$ cat src/rtl/pll_power_seq_if.sv
// Handshake bundle between the PLL power sequencer (master) and the SoC/PLL side (slave).
interface pll_power_seq_if #(
    parameter int NUM_DOMAINS = 2
);
    logic                   wfi;
    logic                   wake;
    logic [NUM_DOMAINS-1:0] domain_mask;
    logic                   pll_lock;
    logic                   pll_resetb;
    logic                   pll_bypass;
    logic                   pll_latch;
    logic [NUM_DOMAINS-1:0] gate_en;
    logic                   sleep_ack;
    logic                   lock_fail;
    logic [2:0]             state_o;
    logic [31:0]            sleep_cycles;

    modport master (
        input  wfi, wake, domain_mask, pll_lock,
        output pll_resetb, pll_bypass, pll_latch, gate_en,
               sleep_ack, lock_fail, state_o, sleep_cycles
    );

    modport slave (
        output wfi, wake, domain_mask, pll_lock,
        input  pll_resetb, pll_bypass, pll_latch, gate_en,
               sleep_ack, lock_fail, state_o, sleep_cycles
    );
endinterface

$ cat src/rtl/pll_power_seq.sv
// PLL boot/lock and WFI clock-gating sequencer, clocked from the always-on HFOSC.
// Optional sleep-length counter is built only when PLL_POWER_SEQ_SLEEP_CNT_EN is defined.
module pll_power_seq #(
    parameter int NUM_DOMAINS  = 2,
    parameter int RESET_CYCLES = 16,
    parameter int LOCK_TIMEOUT = 1024,
    parameter int DRAIN_CYCLES = 4
) (
    input  logic           clk_ref,
    input  logic           rst,
    pll_power_seq_if.master bus
);

    localparam int CNT_MAX_A = (RESET_CYCLES > LOCK_TIMEOUT) ? RESET_CYCLES : LOCK_TIMEOUT;
    localparam int CNT_MAX   = (CNT_MAX_A > DRAIN_CYCLES) ? CNT_MAX_A : DRAIN_CYCLES;
    localparam int CNT_W     = $clog2(CNT_MAX + 1);

    localparam logic [CNT_W-1:0] RESET_LAST = CNT_W'(RESET_CYCLES - 1);
    localparam logic [CNT_W-1:0] LOCK_LAST  = CNT_W'(LOCK_TIMEOUT - 1);
    localparam logic [CNT_W-1:0] DRAIN_LAST = CNT_W'(DRAIN_CYCLES - 1);

    typedef enum logic [2:0] {
        ST_PLLRST = 3'd0,
        ST_LOCK   = 3'd1,
        ST_RUN    = 3'd2,
        ST_DRAIN  = 3'd3,
        ST_SLEEP  = 3'd4,
        ST_RELOCK = 3'd5,
        ST_UNGATE = 3'd6
    } state_t;

    state_t                 state;
    logic [CNT_W-1:0]       cnt;
    logic [CNT_W-1:0]       cnt_inc;
    logic                   lock_meta;
    logic                   lock_sync;
    logic [NUM_DOMAINS-1:0] mask_q;
    logic                   pll_resetb_q;
    logic                   pll_bypass_q;
    logic                   pll_latch_q;
    logic [NUM_DOMAINS-1:0] gate_en_q;
    logic                   sleep_ack_q;
    logic                   lock_fail_q;
    logic                   enter_sleep;

    assign cnt_inc = (&cnt) ? cnt : cnt + CNT_W'(1);

    assign enter_sleep = (state == ST_DRAIN) && bus.wfi && !bus.wake && (cnt == DRAIN_LAST);

    // LOCK comes straight from the PLL analog block and is unrelated to clk_ref.
    always_ff @(posedge clk_ref or posedge rst) begin
        if (rst) begin
            lock_meta <= 1'b0;
            lock_sync <= 1'b0;
        end else begin
            lock_meta <= bus.pll_lock;
            lock_sync <= lock_meta;
        end
    end

    always_ff @(posedge clk_ref or posedge rst) begin
        if (rst) begin
            state        <= ST_PLLRST;
            cnt          <= '0;
            mask_q       <= '0;
            pll_resetb_q <= 1'b0;
            pll_bypass_q <= 1'b1;
            pll_latch_q  <= 1'b0;
            gate_en_q    <= '1;
            sleep_ack_q  <= 1'b0;
            lock_fail_q  <= 1'b0;
        end else begin
            case (state)
                ST_PLLRST: begin
                    if (cnt == RESET_LAST) begin
                        pll_resetb_q <= 1'b1;
                        cnt          <= '0;
                        state        <= ST_LOCK;
                    end else begin
                        cnt <= cnt_inc;
                    end
                end

                // On timeout the core keeps running from REFCLK through the bypass mux.
                ST_LOCK: begin
                    if (lock_sync) begin
                        pll_bypass_q <= 1'b0;
                        state        <= ST_RUN;
                    end else if (cnt == LOCK_LAST) begin
                        lock_fail_q <= 1'b1;
                        state       <= ST_RUN;
                    end else begin
                        cnt <= cnt_inc;
                    end
                end

                ST_RUN: begin
                    if (bus.wfi && !bus.wake) begin
                        mask_q <= bus.domain_mask;
                        cnt    <= '0;
                        state  <= ST_DRAIN;
                    end
                end

                ST_DRAIN: begin
                    if (bus.wake || !bus.wfi) begin
                        state <= ST_RUN;
                    end else if (cnt == DRAIN_LAST) begin
                        gate_en_q    <= ~mask_q;
                        pll_bypass_q <= 1'b1;
                        pll_latch_q  <= 1'b1;
                        sleep_ack_q  <= 1'b1;
                        state        <= ST_SLEEP;
                    end else begin
                        cnt <= cnt_inc;
                    end
                end

                // A PLL that never locked is not worth relocking; go straight to ungating.
                ST_SLEEP: begin
                    if (bus.wake) begin
                        pll_latch_q <= 1'b0;
                        cnt         <= '0;
                        if (lock_fail_q) begin
                            pll_bypass_q <= 1'b1;
                            state        <= ST_UNGATE;
                        end else begin
                            state <= ST_RELOCK;
                        end
                    end
                end

                ST_RELOCK: begin
                    if (lock_sync) begin
                        pll_bypass_q <= lock_fail_q;
                        state        <= ST_UNGATE;
                    end else if (cnt == LOCK_LAST) begin
                        lock_fail_q  <= 1'b1;
                        pll_bypass_q <= 1'b1;
                        state        <= ST_UNGATE;
                    end else begin
                        cnt <= cnt_inc;
                    end
                end

                // Bypass mux settled last edge; only now release the gated clocks.
                ST_UNGATE: begin
                    gate_en_q   <= '1;
                    sleep_ack_q <= 1'b0;
                    state       <= ST_RUN;
                end

                // Corrupted state: restart the whole boot with safe PLL controls.
                default: begin
                    cnt          <= '0;
                    pll_resetb_q <= 1'b0;
                    pll_bypass_q <= 1'b1;
                    pll_latch_q  <= 1'b0;
                    gate_en_q    <= '1;
                    sleep_ack_q  <= 1'b0;
                    state        <= ST_PLLRST;
                end
            endcase
        end
    end

`ifdef PLL_POWER_SEQ_SLEEP_CNT_EN
    logic [31:0] sleep_cnt;

    always_ff @(posedge clk_ref or posedge rst) begin
        if (rst) begin
            sleep_cnt <= '0;
        end else if (enter_sleep) begin
            sleep_cnt <= '0;
        end else if (state == ST_SLEEP && !(&sleep_cnt)) begin
            sleep_cnt <= sleep_cnt + 32'd1;
        end
    end

    assign bus.sleep_cycles = sleep_cnt;
`else
    logic unused_enter_sleep;
    assign unused_enter_sleep = enter_sleep;
    assign bus.sleep_cycles   = '0;
`endif

    assign bus.pll_resetb = pll_resetb_q;
    assign bus.pll_bypass = pll_bypass_q;
    assign bus.pll_latch  = pll_latch_q;
    assign bus.gate_en    = gate_en_q;
    assign bus.sleep_ack  = sleep_ack_q;
    assign bus.lock_fail  = lock_fail_q;
    assign bus.state_o    = state;

endmodule

$ cat src/flat_wrapper.sv
// flat-port wrapper written by rule: the top's interface ports become plain ports
module pll_power_seq_flat 
#(
    parameter int NUM_DOMAINS  = 2,
    parameter int RESET_CYCLES = 16,
    parameter int LOCK_TIMEOUT = 1024,
    parameter int DRAIN_CYCLES = 4
)
  (clk_ref, rst, bus_wfi, bus_wake, bus_domain_mask, bus_pll_lock, bus_pll_resetb, bus_pll_bypass, bus_pll_latch, bus_gate_en, bus_sleep_ack, bus_lock_fail, bus_state_o, bus_sleep_cycles);
  pll_power_seq_if #(.NUM_DOMAINS(NUM_DOMAINS)) bus_i ();
  input  logic clk_ref;
  input  logic rst;
  input wire logic [$bits(bus_i.wfi)-1:0] bus_wfi;
  input wire logic [$bits(bus_i.wake)-1:0] bus_wake;
  input wire logic [$bits(bus_i.domain_mask)-1:0] bus_domain_mask;
  input wire logic [$bits(bus_i.pll_lock)-1:0] bus_pll_lock;
  output wire logic [$bits(bus_i.pll_resetb)-1:0] bus_pll_resetb;
  output wire logic [$bits(bus_i.pll_bypass)-1:0] bus_pll_bypass;
  output wire logic [$bits(bus_i.pll_latch)-1:0] bus_pll_latch;
  output wire logic [$bits(bus_i.gate_en)-1:0] bus_gate_en;
  output wire logic [$bits(bus_i.sleep_ack)-1:0] bus_sleep_ack;
  output wire logic [$bits(bus_i.lock_fail)-1:0] bus_lock_fail;
  output wire logic [$bits(bus_i.state_o)-1:0] bus_state_o;
  output wire logic [$bits(bus_i.sleep_cycles)-1:0] bus_sleep_cycles;
  assign bus_i.wfi = bus_wfi;
  assign bus_i.wake = bus_wake;
  assign bus_i.domain_mask = bus_domain_mask;
  assign bus_i.pll_lock = bus_pll_lock;
  assign bus_pll_resetb = bus_i.pll_resetb;
  assign bus_pll_bypass = bus_i.pll_bypass;
  assign bus_pll_latch = bus_i.pll_latch;
  assign bus_gate_en = bus_i.gate_en;
  assign bus_sleep_ack = bus_i.sleep_ack;
  assign bus_lock_fail = bus_i.lock_fail;
  assign bus_state_o = bus_i.state_o;
  assign bus_sleep_cycles = bus_i.sleep_cycles;
  pll_power_seq #(.NUM_DOMAINS(NUM_DOMAINS), .RESET_CYCLES(RESET_CYCLES), .LOCK_TIMEOUT(LOCK_TIMEOUT), .DRAIN_CYCLES(DRAIN_CYCLES)) u_core (.clk_ref(clk_ref), .rst(rst), .bus(bus_i));
endmodule
$ cat config.mk
export PLATFORM = asap7
export DESIGN_NAME = pll_power_seq_flat
export DESIGN_NICKNAME = d
export VERILOG_FILES = /design/src/rtl/pll_power_seq_if.sv /design/src/rtl/pll_power_seq.sv /design/src/flat_wrapper.sv
export SDC_FILE = /design/constraint.sdc
export NUM_CORES = 1
export LEC_CHECK = 0
export BUFFER_PORTS_ARGS = -buffer_cell BUFx2_ASAP7_75t_R
export CORE_MARGIN = 3
export CORE_UTILIZATION = 50
export CORNER = TC
export CTS_BUF_LIST = BUFx4_ASAP7_75t_R BUFx8_ASAP7_75t_R
export DETAILED_ROUTE_END_ITERATION = 7
export PLACE_DENSITY = 0.79
export SYNTH_ARGS = -nofsm -noshare
export SYNTH_HDL_FRONTEND = slang
export SYNTH_SLANG_ARGS = --single-unit
$ cat constraint.sdc
# times in ps, capacitances in fF
create_clock -name clk_ref -period 328 [get_ports clk_ref]
set_clock_uncertainty 15 [all_clocks]
set_input_delay 49.2 -clock clk_ref [delete_from_list [all_inputs] [get_ports clk_ref]]
set_output_delay 49.2 -clock clk_ref [all_outputs]
set_load 1 [all_outputs]
==> results of run 1 <==
[cell families (layout without fill, tap and decap cells)]
family | count (synthesis) | in the layout | synth area share
and+or+nand+nor | 63 | 63 | 0.230
other | 2 | 57 | 0.00340
buffers and inverters | 69 | 75 | 0.183
DFF | 25 | 25 | 0.369
AOI/OAI and AO/OA | 51 | 51 | 0.216
[through the flow]
step	total power [W]	setup TNS, ps	area [um^2]
finish	0.000394	0	30.3
global route	0.000412	0	30.3
floorplan	0.000319	-4.95	28.3
global placement	0.000338	0	29.3
detailed placement	0.000341	0	29.3
CTS	0.000388	0	30.0
[worst min path at each step]
stage / start / end / slack (ps) / cells after the start
after floorplan: bus_pll_lock / u_core.lock_meta / 24 / 0
after global placement: u_core.lock_meta / u_core.lock_sync / 32 / 1
after detailed placement: u_core.lock_meta / u_core.lock_sync / 33 / 1
after CTS: rst / u_core.mask_q[0] / 7 / 3
after global routing: rst / u_core.mask_q[0] / 8 / 3
final: rst / u_core.mask_q[1] / 7 / 3
[sequential cells by signal (all words and copies together) (netlist names)]
name	flops
u_core.mask_q	2
u_core.lock_meta	1
u_core.bus.pll_latch	1
u_core.bus.state_o	3
u_core.bus.pll_resetb	1
u_core.bus.pll_bypass	1
u_core.bus.gate_en	2
u_core.lock_sync	1
u_core.cnt	11
u_core.bus.lock_fail	1
u_core.bus.sleep_ack	1
[where the power goes]
| group | leakage [nW] | total (W) | internal [W] | switching (W) |
|---|---|---|---|---|
| logic | 18.6 | 0.000238 | 0.000111 | 0.000127 |
| clock network | 0.460 | 0.0000475 | 0.0000182 | 0.0000293 |
| registers | 4.11 | 0.000108 | 0.0000957 | 0.0000127 |
[worst min-delay path, delay by kind of cell]
| kind | cells | cell delay (ps) |
|---|---|---|
| buffers and inverters | 3 | 65 |
[placed cells by master, fill, tap and decap left out, drive strengths merged]
cell,Yosys,final
BUF,43,48
TIELO,1,32
INV,26,27
DFFASRHQN,25,25
TIEHI,1,25
AO21,16,16
NOR2,11,11
NAND2,10,10
AOI21,9,9
OA21,9,9
AND3,8,8
OR4,8,8
AND2,7,7
OR2,6,6
OAI21,6,6
OR3,5,5
AND4,5,5
AOI22,3,3
AO22,3,3
OA211,2,2
OR5,2,2
AO221,1,1
AO32,1,1
OAI22,1,1
NAND3,1,1
[metal layers]
metal,wire length [um],part of all wire
M6,0,0
M5,36,0.064
M4,52,0.093
M7,0,0
M3,277,0.49
M2,194,0.35
[layout make-up]
type                    count  area share
repair buffers             45       0.125
well taps                  50      0.0481
inverters                  26      0.0389
multi-input cells         114       0.380
tie cells                  57      0.0822
clock inverters             1     0.00288
flip-flops and latches     25       0.313
clock buffers               3      0.0101
[what timing repair did]
item                       in CTS  in global routing
hold endpoints to repair        8                  0
setup buffers                   0                  2
setup endpoints to repair       0                  6
resized for setup               0                  3
hold buffers                    5                  0
==> results.toml, run 1 <==
[outcome]
outcome = "completed"

[floorplan]
die_height_um = 13.2
dieArea_um2 = 173
rows = 25
fp.coreArea_um2 = 48.1
initial_utilization = 0.534
io_pins = 49
chip_width_um = 13.2

[cts]
htree_num_levels = 1
tritoncts_clock_tree = "built"
clkTransAtPathRegs_ps = 28
cts_inserted_buffers = 3
clock_sink_count = 25
cts_root_buf = "BUFx4_ASAP7_75t_R"
clock_tree.buffer_depth = 2
worst_skew_pair.late_latency_ps = 55

[timing]
timing.final.crit_share = 0.980
setup_slack_ps = 6.70
finalSetupViolations = 0
hold_slack_ps = 7.41
finalMaxSlewViolations = 0
worstMarginPinSlew_ps = 83.1
finalHoldViolCount = 0
fmax_mhz = 3110
finalWorstPathRequiredPeriod_ps = 321
rsz_0062_raised_after_global_routing = "no"
timing.max_slew.rel_slack = 0.740

[place]
place.port_buffers = 16
place_worst_setup_slack_ps = 0.835
detailed_place_hpwl_um = 477
gpl.final_weighted_congestion = 0.517
placed_cells = 310

[setup_path]
arrival_ps = 346
critPathKind = "flip-flop to flip-flop"
crit_path_max_fanout = 18
cpMostUsedCell = "OR4x1_ASAP7_75t_R"
crit_cells = 7
cp.required_ps = 353
path_delay_family = "compound AO/OA/AOI/OAI gates"
critical-path-max-stage-delay_ps = 76
cpMaxStageDelayCell = "DFFASRHQNx1_ASAP7_75t_R"
r2r_cells = 7
worst_setup_path_endpoint = "u_core.cnt[10]"
r2r_end = "u_core.cnt[10]"
reg2reg_from = "u_core.bus.state_o[1]"
crit_buf_inv = 2
setup.worst_path.end_class = "flip-flop"
path_cells = "INVx4 > OA211x2 > OR4x1 > AO221x1 > BUFx6f > OR4x1 > AOI21x1"
startpoint_type = "flip-flop"
reg2reg_setup_slack_ps = 7
setup_crit_start = "u_core.bus.state_o[1]"

[final_layout]
finalNonFillerCells = 321
final_core_utilization = 0.630
layout.area.seq_um2 = 9.48
nFillCells = 269
design.final.nets = 279
antennaDiodeCount = 0
multiInputGateArea_um2 = 11.5
post_route_cells_drive_above_1_share = 0.288
area_growth_pct = 18.0

[global_routing]
grt_overflow = 0
via_count_of_the_first_global_routing_pass = 1768
grtUsagem3 = 0.0786
top_usage_layer = "M3"
groute.usage.overall = 0.0387
grt_start_max_net_pins = 19
globalRoutem2Util = 0.0777
grt_first_pass_wirelength_um = 892
globalRoutem4Util = 0.0153

[synthesis]
synth_area_per_cell_um2 = 0.122
yosys.area.top_type_share = 0.369
synth.top_cells.by_count = "BUFx2_ASAP7_75t_R (37), DFFASRHQNx1_ASAP7_75t_R (25), INVx1_ASAP7_75t_R (25)"
synth.lib_cells_used.distinct = 30
post-synth-top-count-cell = "BUFx2_ASAP7_75t_R"
ys.flop_type = "DFFASRHQNx1_ASAP7_75t_R"
yosysWarningCount = 1
async_reset_ff_frac = 1.00
synth_seq_area_share = 0.369
synthesis.instances = 210
post-synth-top-area-cell = "DFFASRHQNx1_ASAP7_75t_R"
synth_area_leaders = "DFFASRHQNx1_ASAP7_75t_R (37%), BUFx2_ASAP7_75t_R (10%), AO21x1_ASAP7_75t_R (5.4%)"
synth.cell_area_um2 = 25.7
postSynthRegisterBits = 25

[pwr]
power.ir.vdd_worst_mv = 2.62
power-per-cell-area_nw_per_um2 = 13000
p_leak_nw = 23.2

[detailed_routing]
dr_total_vias = 1867
detail_route.wirelength_um = 561
vias_per_cell = 5.82
drtIter0Drc = 57
drt_first_pass_iters = 3
wl_per_cell_um = 1.75
drt_drc_violations_left = 0
residual_antenna_violating_net_count_after_detailed_routing = 0

[job]
cap_viol_max_count = 0

[worst_hold_path]
worst_hold_path_type = "input port to asynchronous set/reset pin"
No activity file was read; power rests on OpenSTA's default activity.
==> run 2: changes to the inputs <==
RECOVER_POWER = 100   (was unset)
==> run 2 against run 1 <==
Against the previous run: critical path depth stayed put; largest cell class unchanged; worst hold slack worse by 0.20 ps; via count hardly changed; die area stayed put; register-to-register slack hardly changed.
==> results.toml, run 2 (synthesis gave the netlist of run 1 again) <==
[setup_path]
critPathKind = "flip-flop to flip-flop"
cp.required_ps = 353
r2r_end = "u_core.cnt[10]"
setup.worst_path.end_class = "flip-flop"
arrival_ps = 347
startpoint_type = "flip-flop"
reg2reg_setup_slack_ps = 6
crit_path_max_fanout = 18
r2r_cells = 7
reg2reg_from = "u_core.bus.state_o[1]"

[final_layout]
layout.area.seq_um2 = 9.48
largest_register_ffs = 11
design.final.nets = 279
nFillCells = 275
layout.cells.most_common = "TIELOx1_ASAP7_75t_R"
final_cell_area_um2 = 30.2
post_route_cells_drive_above_1_share = 0.288
area_growth_pct = 17.6
largest-register = "u_core.cnt"
antennaDiodeCount = 0
finalNonFillerCells = 321
layout.cells.most_common_list = "TIELOx1_ASAP7_75t_R (32), BUFx2_ASAP7_75t_R (27), INVx1_ASAP7_75t_R (25), DFFASRHQNx1_ASAP7_75t_R (25), TIEHIx1_ASAP7_75t_R (25)"
multiInputGateArea_um2 = 11.5

[floorplan]
initial_utilization = 0.534
io_pins = 49
die_height_um = 13.2
rows = 25
chip_width_um = 13.2
fp.coreArea_um2 = 48.1
dieArea_um2 = 173

[place]
placed_cells = 310
gpl.final_weighted_congestion = 0.517
detailed_place_hpwl_um = 477
post_dp_cell_area_um2 = 29.3
place.port_buffers = 16

[cts]
clkTransAtPathRegs_ps = 28
htree_num_levels = 1
worst_skew_pair.late_latency_ps = 55
cts_inserted_buffers = 3
cts_root_buf = "BUFx4_ASAP7_75t_R"
clock_tree.buffer_depth = 2
tritoncts_clock_tree = "built"
clock_sink_count = 25

[timing]
hold_slack_ps = 7.21
finalMaxSlewViolations = 0
finalSetupViolations = 0
timing.final.crit_share = 0.982
rsz_0062_raised_after_global_routing = "no"
timing.max_slew.rel_slack = 0.743
final.setup.tns_ps = 0
worstMarginPinSlew_ps = 82.1
finalWorstPathRequiredPeriod_ps = 322
fmax_mhz = 3110
finalHoldViolCount = 0

[pwr]
power.ir.vdd_worst_mv = 2.61
p_leak_nw = 22.9
power-per-cell-area_nw_per_um2 = 12900

[detailed_routing]
route.m4.wl_um = 49
detail_route.wirelength_um = 561
drt_drc_violations_left = 0
residual_antenna_violating_net_count_after_detailed_routing = 0
drt_first_pass_iters = 3
routed-wl-m3_um = 278
wl_per_cell_um = 1.75
vias_per_cell = 5.82
length_of_routed_wiring_on_m2_um = 197
dr_total_vias = 1868
drtIter0Drc = 74

[global_routing]
via_count_of_the_first_global_routing_pass = 1768
grt_first_pass_wirelength_um = 892
grt_overflow = 0
grt_start_max_net_pins = 19
groute.usage.overall = 0.0387

[job]
cap_viol_max_count = 0

[outcome]
outcome = "completed"

[worst_hold_path]
worst_hold_path_type = "input port to asynchronous set/reset pin"
==> run 2: area by class of cell <==
| cell class | instances | area share |
|---|---|---|
| multi-input combinational | 114 | 0.381 |
| clock buffer | 3 | 0.0101 |
| inverter | 26 | 0.0391 |
| clock inverter | 1 | 0.00289 |
| sequential | 25 | 0.313 |
| timing repair buffer | 45 | 0.123 |
| tie | 57 | 0.0824 |
| tap | 50 | 0.0482 |
==> run 2: per-stage QoR <==
step	total power, W	util	setup slack, ps
6_report	0.000392	0.628	5.99
5_1_grt	0.000409	0.628	0.409
4_1_cts	0.000388	0.624	3.56
3_5_place_dp	0.000341	0.608	0.835
3_3_place_gp	0.000338	0.608	5.52
2_1_floorplan	0.000319	-	-2.50
==> run 2: worst max path at each step <==
| stage | from | end | slack, ps | cells past startpoint |
|---|---|---|---|---|
| finish | u_core.bus.state_o[1] | u_core.cnt[10] | 6 | 7 |
| global route | u_core.cnt[3] | u_core.cnt[4] | 0.4 | 7 |
| CTS | u_core.bus.state_o[1] | u_core.cnt[10] | 4 | 8 |
| detailed placement | u_core.bus.state_o[1] | u_core.cnt[10] | 0.8 | 8 |
| global placement | u_core.bus.state_o[1] | u_core.cnt[10] | 6 | 8 |
| floorplan | u_core.cnt[1] | u_core.cnt[1] | -2 | 9 |
==> run 2: metal layers <==
metal / share of wire / GRT usage
M7: 0 / 0
M6: 0 / 0
M5: 0.064 / 0.0158
M4: 0.087 / 0.0153
M3: 0.50 / 0.0786
M2: 0.35 / 0.0777
==> run 2: worst max-delay path: stages (launching register included) <==
cell and delay [ps]:
DFFASRHQNx1_ASAP7_75t_R 76, INVx4_ASAP7_75t_R 11, OA211x2_ASAP7_75t_R 41, OR4x1_ASAP7_75t_R 40
AO221x1_ASAP7_75t_R 34, BUFx6f_ASAP7_75t_R 26, OR4x1_ASAP7_75t_R 44, AOI21x1_ASAP7_75t_R 14
==> run 2: timing repair <==
item | in CTS | in global routing
hold buffers | 5 | 0
setup endpoints to repair | 0 | 6
hold endpoints to repair | 8 | 0
resized for setup | 0 | 3
setup buffers | 0 | 2
==> run 2: power breakdown <==
part / total, W / internal, W / switching [W]
sequential: 0.000108 / 0.0000957 / 0.0000126
combinational: 0.000236 / 0.000108 / 0.000127
clock: 0.0000475 / 0.0000182 / 0.0000292
==> run 3: changes to the inputs <==
CORE_UTILIZATION = 56   (was 50)
PLACE_DENSITY = 0.84   (was 0.79)
clock period = 350 ps   (was 328 ps; I/O delays follow)
==> run 3 against run 2 <==
Against the previous run: count of clock-buffer cells in the layout up 1; maximum frequency down 4.8%; wire length down 2.7%; die area down 5.9%; total power down 9.9%; via count down 1.1%; combinational power down 14%; clock power down 4.6%; critical path depth up 1; sequential power about the same; first-iteration DRC count down 45%; worst setup slack better by 5.6 ps; largest power group unchanged; highest routed layer unchanged.
==> results.toml, run 3 (synthesis gave the netlist of run 1 again) <==
[setup_path]
startpoint_type = "flip-flop"
cpMaxStageDelayCell = "DFFASRHQNx1_ASAP7_75t_R"
critical-path-max-stage-delay_ps = 75
arrival_ps = 362
cpMostUsedCell = "AND2x2_ASAP7_75t_R"
setup.worst_path.end_class = "flip-flop"
critPathKind = "flip-flop to flip-flop"
crit_buf_inv = 2
crit_path_max_fanout = 18
path_cells = "BUFx4f > NOR2x1 > AND2x2 > AND2x2 > AO221x1 > BUFx6f > OR4x1 > AOI21x1"
cp.required_ps = 374
path_delay_family = "simple AND/OR/NAND/NOR gates"

[global_routing]
grt_first_pass_wirelength_um = 858
via_count_of_the_first_global_routing_pass = 1689
globalRoutem2Util = 0.0833
grt_overflow = 0
grt_start_max_net_pins = 20
grtUsagem3 = 0.0803
top_usage_layer = "M2"
groute.usage.overall = 0.0403
globalRoutem4Util = 0.0130

[place]
placed_cells = 298
detailed_place_hpwl_um = 449
place.port_buffers = 16
gpl.final_weighted_congestion = 0.518

[final_layout]
largest-register = "u_core.cnt"
area_growth_pct = 12.2
nFillCells = 267
finalNonFillerCells = 305
design.final.nets = 265
layout.cells.most_common_list = "TIELOx1_ASAP7_75t_R (32), INVx1_ASAP7_75t_R (25), DFFASRHQNx1_ASAP7_75t_R (25), TIEHIx1_ASAP7_75t_R (25), BUFx2_ASAP7_75t_R (24)"
antennaDiodeCount = 0
layout.cells.most_common = "TIELOx1_ASAP7_75t_R"
post_route_cells_drive_above_1_share = 0.241
largest_register_ffs = 11

[timing]
final.setup.tns_ps = 0
timing.max_slew.rel_slack = 0.712
finalHoldViolCount = 0
finalMaxSlewViolations = 0
rsz_0062_raised_after_global_routing = "no"
finalSetupViolations = 0
timing.final.crit_share = 0.967
fmax_mhz = 2960
worstMarginPinSlew_ps = 92.2
finalWorstPathRequiredPeriod_ps = 338

[job]
cap_viol_max_count = 0

[detailed_routing]
detail_route.wirelength_um = 546
residual_antenna_violating_net_count_after_detailed_routing = 0
drt_drc_violations_left = 0
dr_total_vias = 1848
drt_first_pass_iters = 2
drtIter0Drc = 41
route.m4.wl_um = 46
wl_per_cell_um = 1.79
vias_per_cell = 6.06
length_of_routed_wiring_on_m2_um = 189
routed-wl-m3_um = 260

[cts]
htree_num_levels = 1
clock_tree.buffer_depth = 2
cts_root_buf = "BUFx4_ASAP7_75t_R"
cts_inserted_buffers = 3
clock_sink_count = 25
tritoncts_clock_tree = "built"
clkTransAtPathRegs_ps = 26
worst_skew_pair.late_latency_ps = 54

[floorplan]
dieArea_um2 = 163
fp.coreArea_um2 = 43.7
die_height_um = 12.8
rows = 24
initial_utilization = 0.588
chip_width_um = 12.8
io_pins = 49

[pwr]
share_comb_of_total_power = 0.574
p_clk_frac = 0.128
power.ir.vdd_worst_mv = 3.16
power-per-cell-area_nw_per_um2 = 12200
sw_frac_of_total = 0.434
sequentialPowerShare = 0.298
intPower_w = 0.000200
p_leak_nw = 20.5
p_switching_w = 0.000153

[worst_hold_path]
worst_hold_path_type = "input port to flip-flop"

[outcome]
outcome = "completed"
run 3: layout make-up:
| class | count | area [um^2] | area share |
|---|---|---|---|
| clock buffer | 4 | 0.408 | 0.0141 |
| inverter | 26 | 1.18 | 0.0409 |
| multi-input combinational | 114 | 11.4 | 0.397 |
| sequential | 25 | 9.48 | 0.328 |
| tap | 48 | 1.40 | 0.0485 |
| tie | 57 | 2.49 | 0.0864 |
| timing repair buffer | 31 | 2.45 | 0.0849 |
run 3: power groups by stage:
stage / Combinational [W] / Sequential, W / Clock, W
after floorplan: 0.000191 / 0.000102 / 0
after global placement: 0.000200 / 0.000107 / 0
after detailed placement: 0.000203 / 0.000107 / 0
after CTS: 0.000203 / 0.000105 / 0.0000466
after global routing: 0.000214 / 0.000106 / 0.0000488
final: 0.000202 / 0.000105 / 0.0000453
run 3: timing repair:
item	4_1_cts	5_1_grt
gates resized for setup	0	1
hold buffers	3	0
endpoints found under the hold margin	5	0
setup endpoints to repair	0	1
setup buffers	0	0
run 3: final timing paths:
check | cells past startpoint | slack (ps) | from | endpoint
worst max register to register | 8 | 12 | u_core.bus.state_o[1] | u_core.cnt[10]
worst max-delay path | 8 | 12 | u_core.bus.state_o[1] | u_core.cnt[10]
worst min-delay path | 2 | 3 | bus_domain_mask[1] | u_core.mask_q[1]
worst min register to register | 1 | 31 | u_core.lock_meta | u_core.lock_sync
min in group asynchronous | 3 | 9 | rst | u_core.bus.sleep_ack
max in group asynchronous | 4 | 221 | rst | u_core.bus.state_o[0]
run 3: worst register-to-register path, stage by stage, from the launching register on:
cell and delay (ps):
DFFASRHQNx1_ASAP7_75t_R 75, BUFx4f_ASAP7_75t_R 35, NOR2x1_ASAP7_75t_R 26, AND2x2_ASAP7_75t_R 33, AND2x2_ASAP7_75t_R 21, AO221x1_ASAP7_75t_R 30, BUFx6f_ASAP7_75t_R 26, OR4x1_ASAP7_75t_R 49
AOI21x1_ASAP7_75t_R 13
run 3: per-layer routing:
metal | vias to the layer above | share of wire
M1 | 705 | -
M2 | 977 | 0.35
M3 | 130 | 0.48
M4 | 36 | 0.084
M5 | 0 | 0.090
M6 | 0 | 0
M7 | - | 0
run 3: metrics by stage:
step | utilization | cell area [um^2] | total power (W) | hold slack (ps) | worst slack [ps]
6_report | 0.660 | 28.9 | 0.000353 | 3.40 | 11.6
5_1_grt | 0.660 | 28.9 | 0.000369 | 1.80 | 2.70
4_1_cts | 0.661 | 28.9 | 0.000355 | 2.61 | 11.1
3_5_place_dp | 0.646 | 28.3 | 0.000310 | 32.3 | 8.65
3_3_place_gp | 0.646 | 28.3 | 0.000307 | 31.8 | 13.6
2_1_floorplan | - | 28.1 | 0.000293 | 27.1 | 8.16
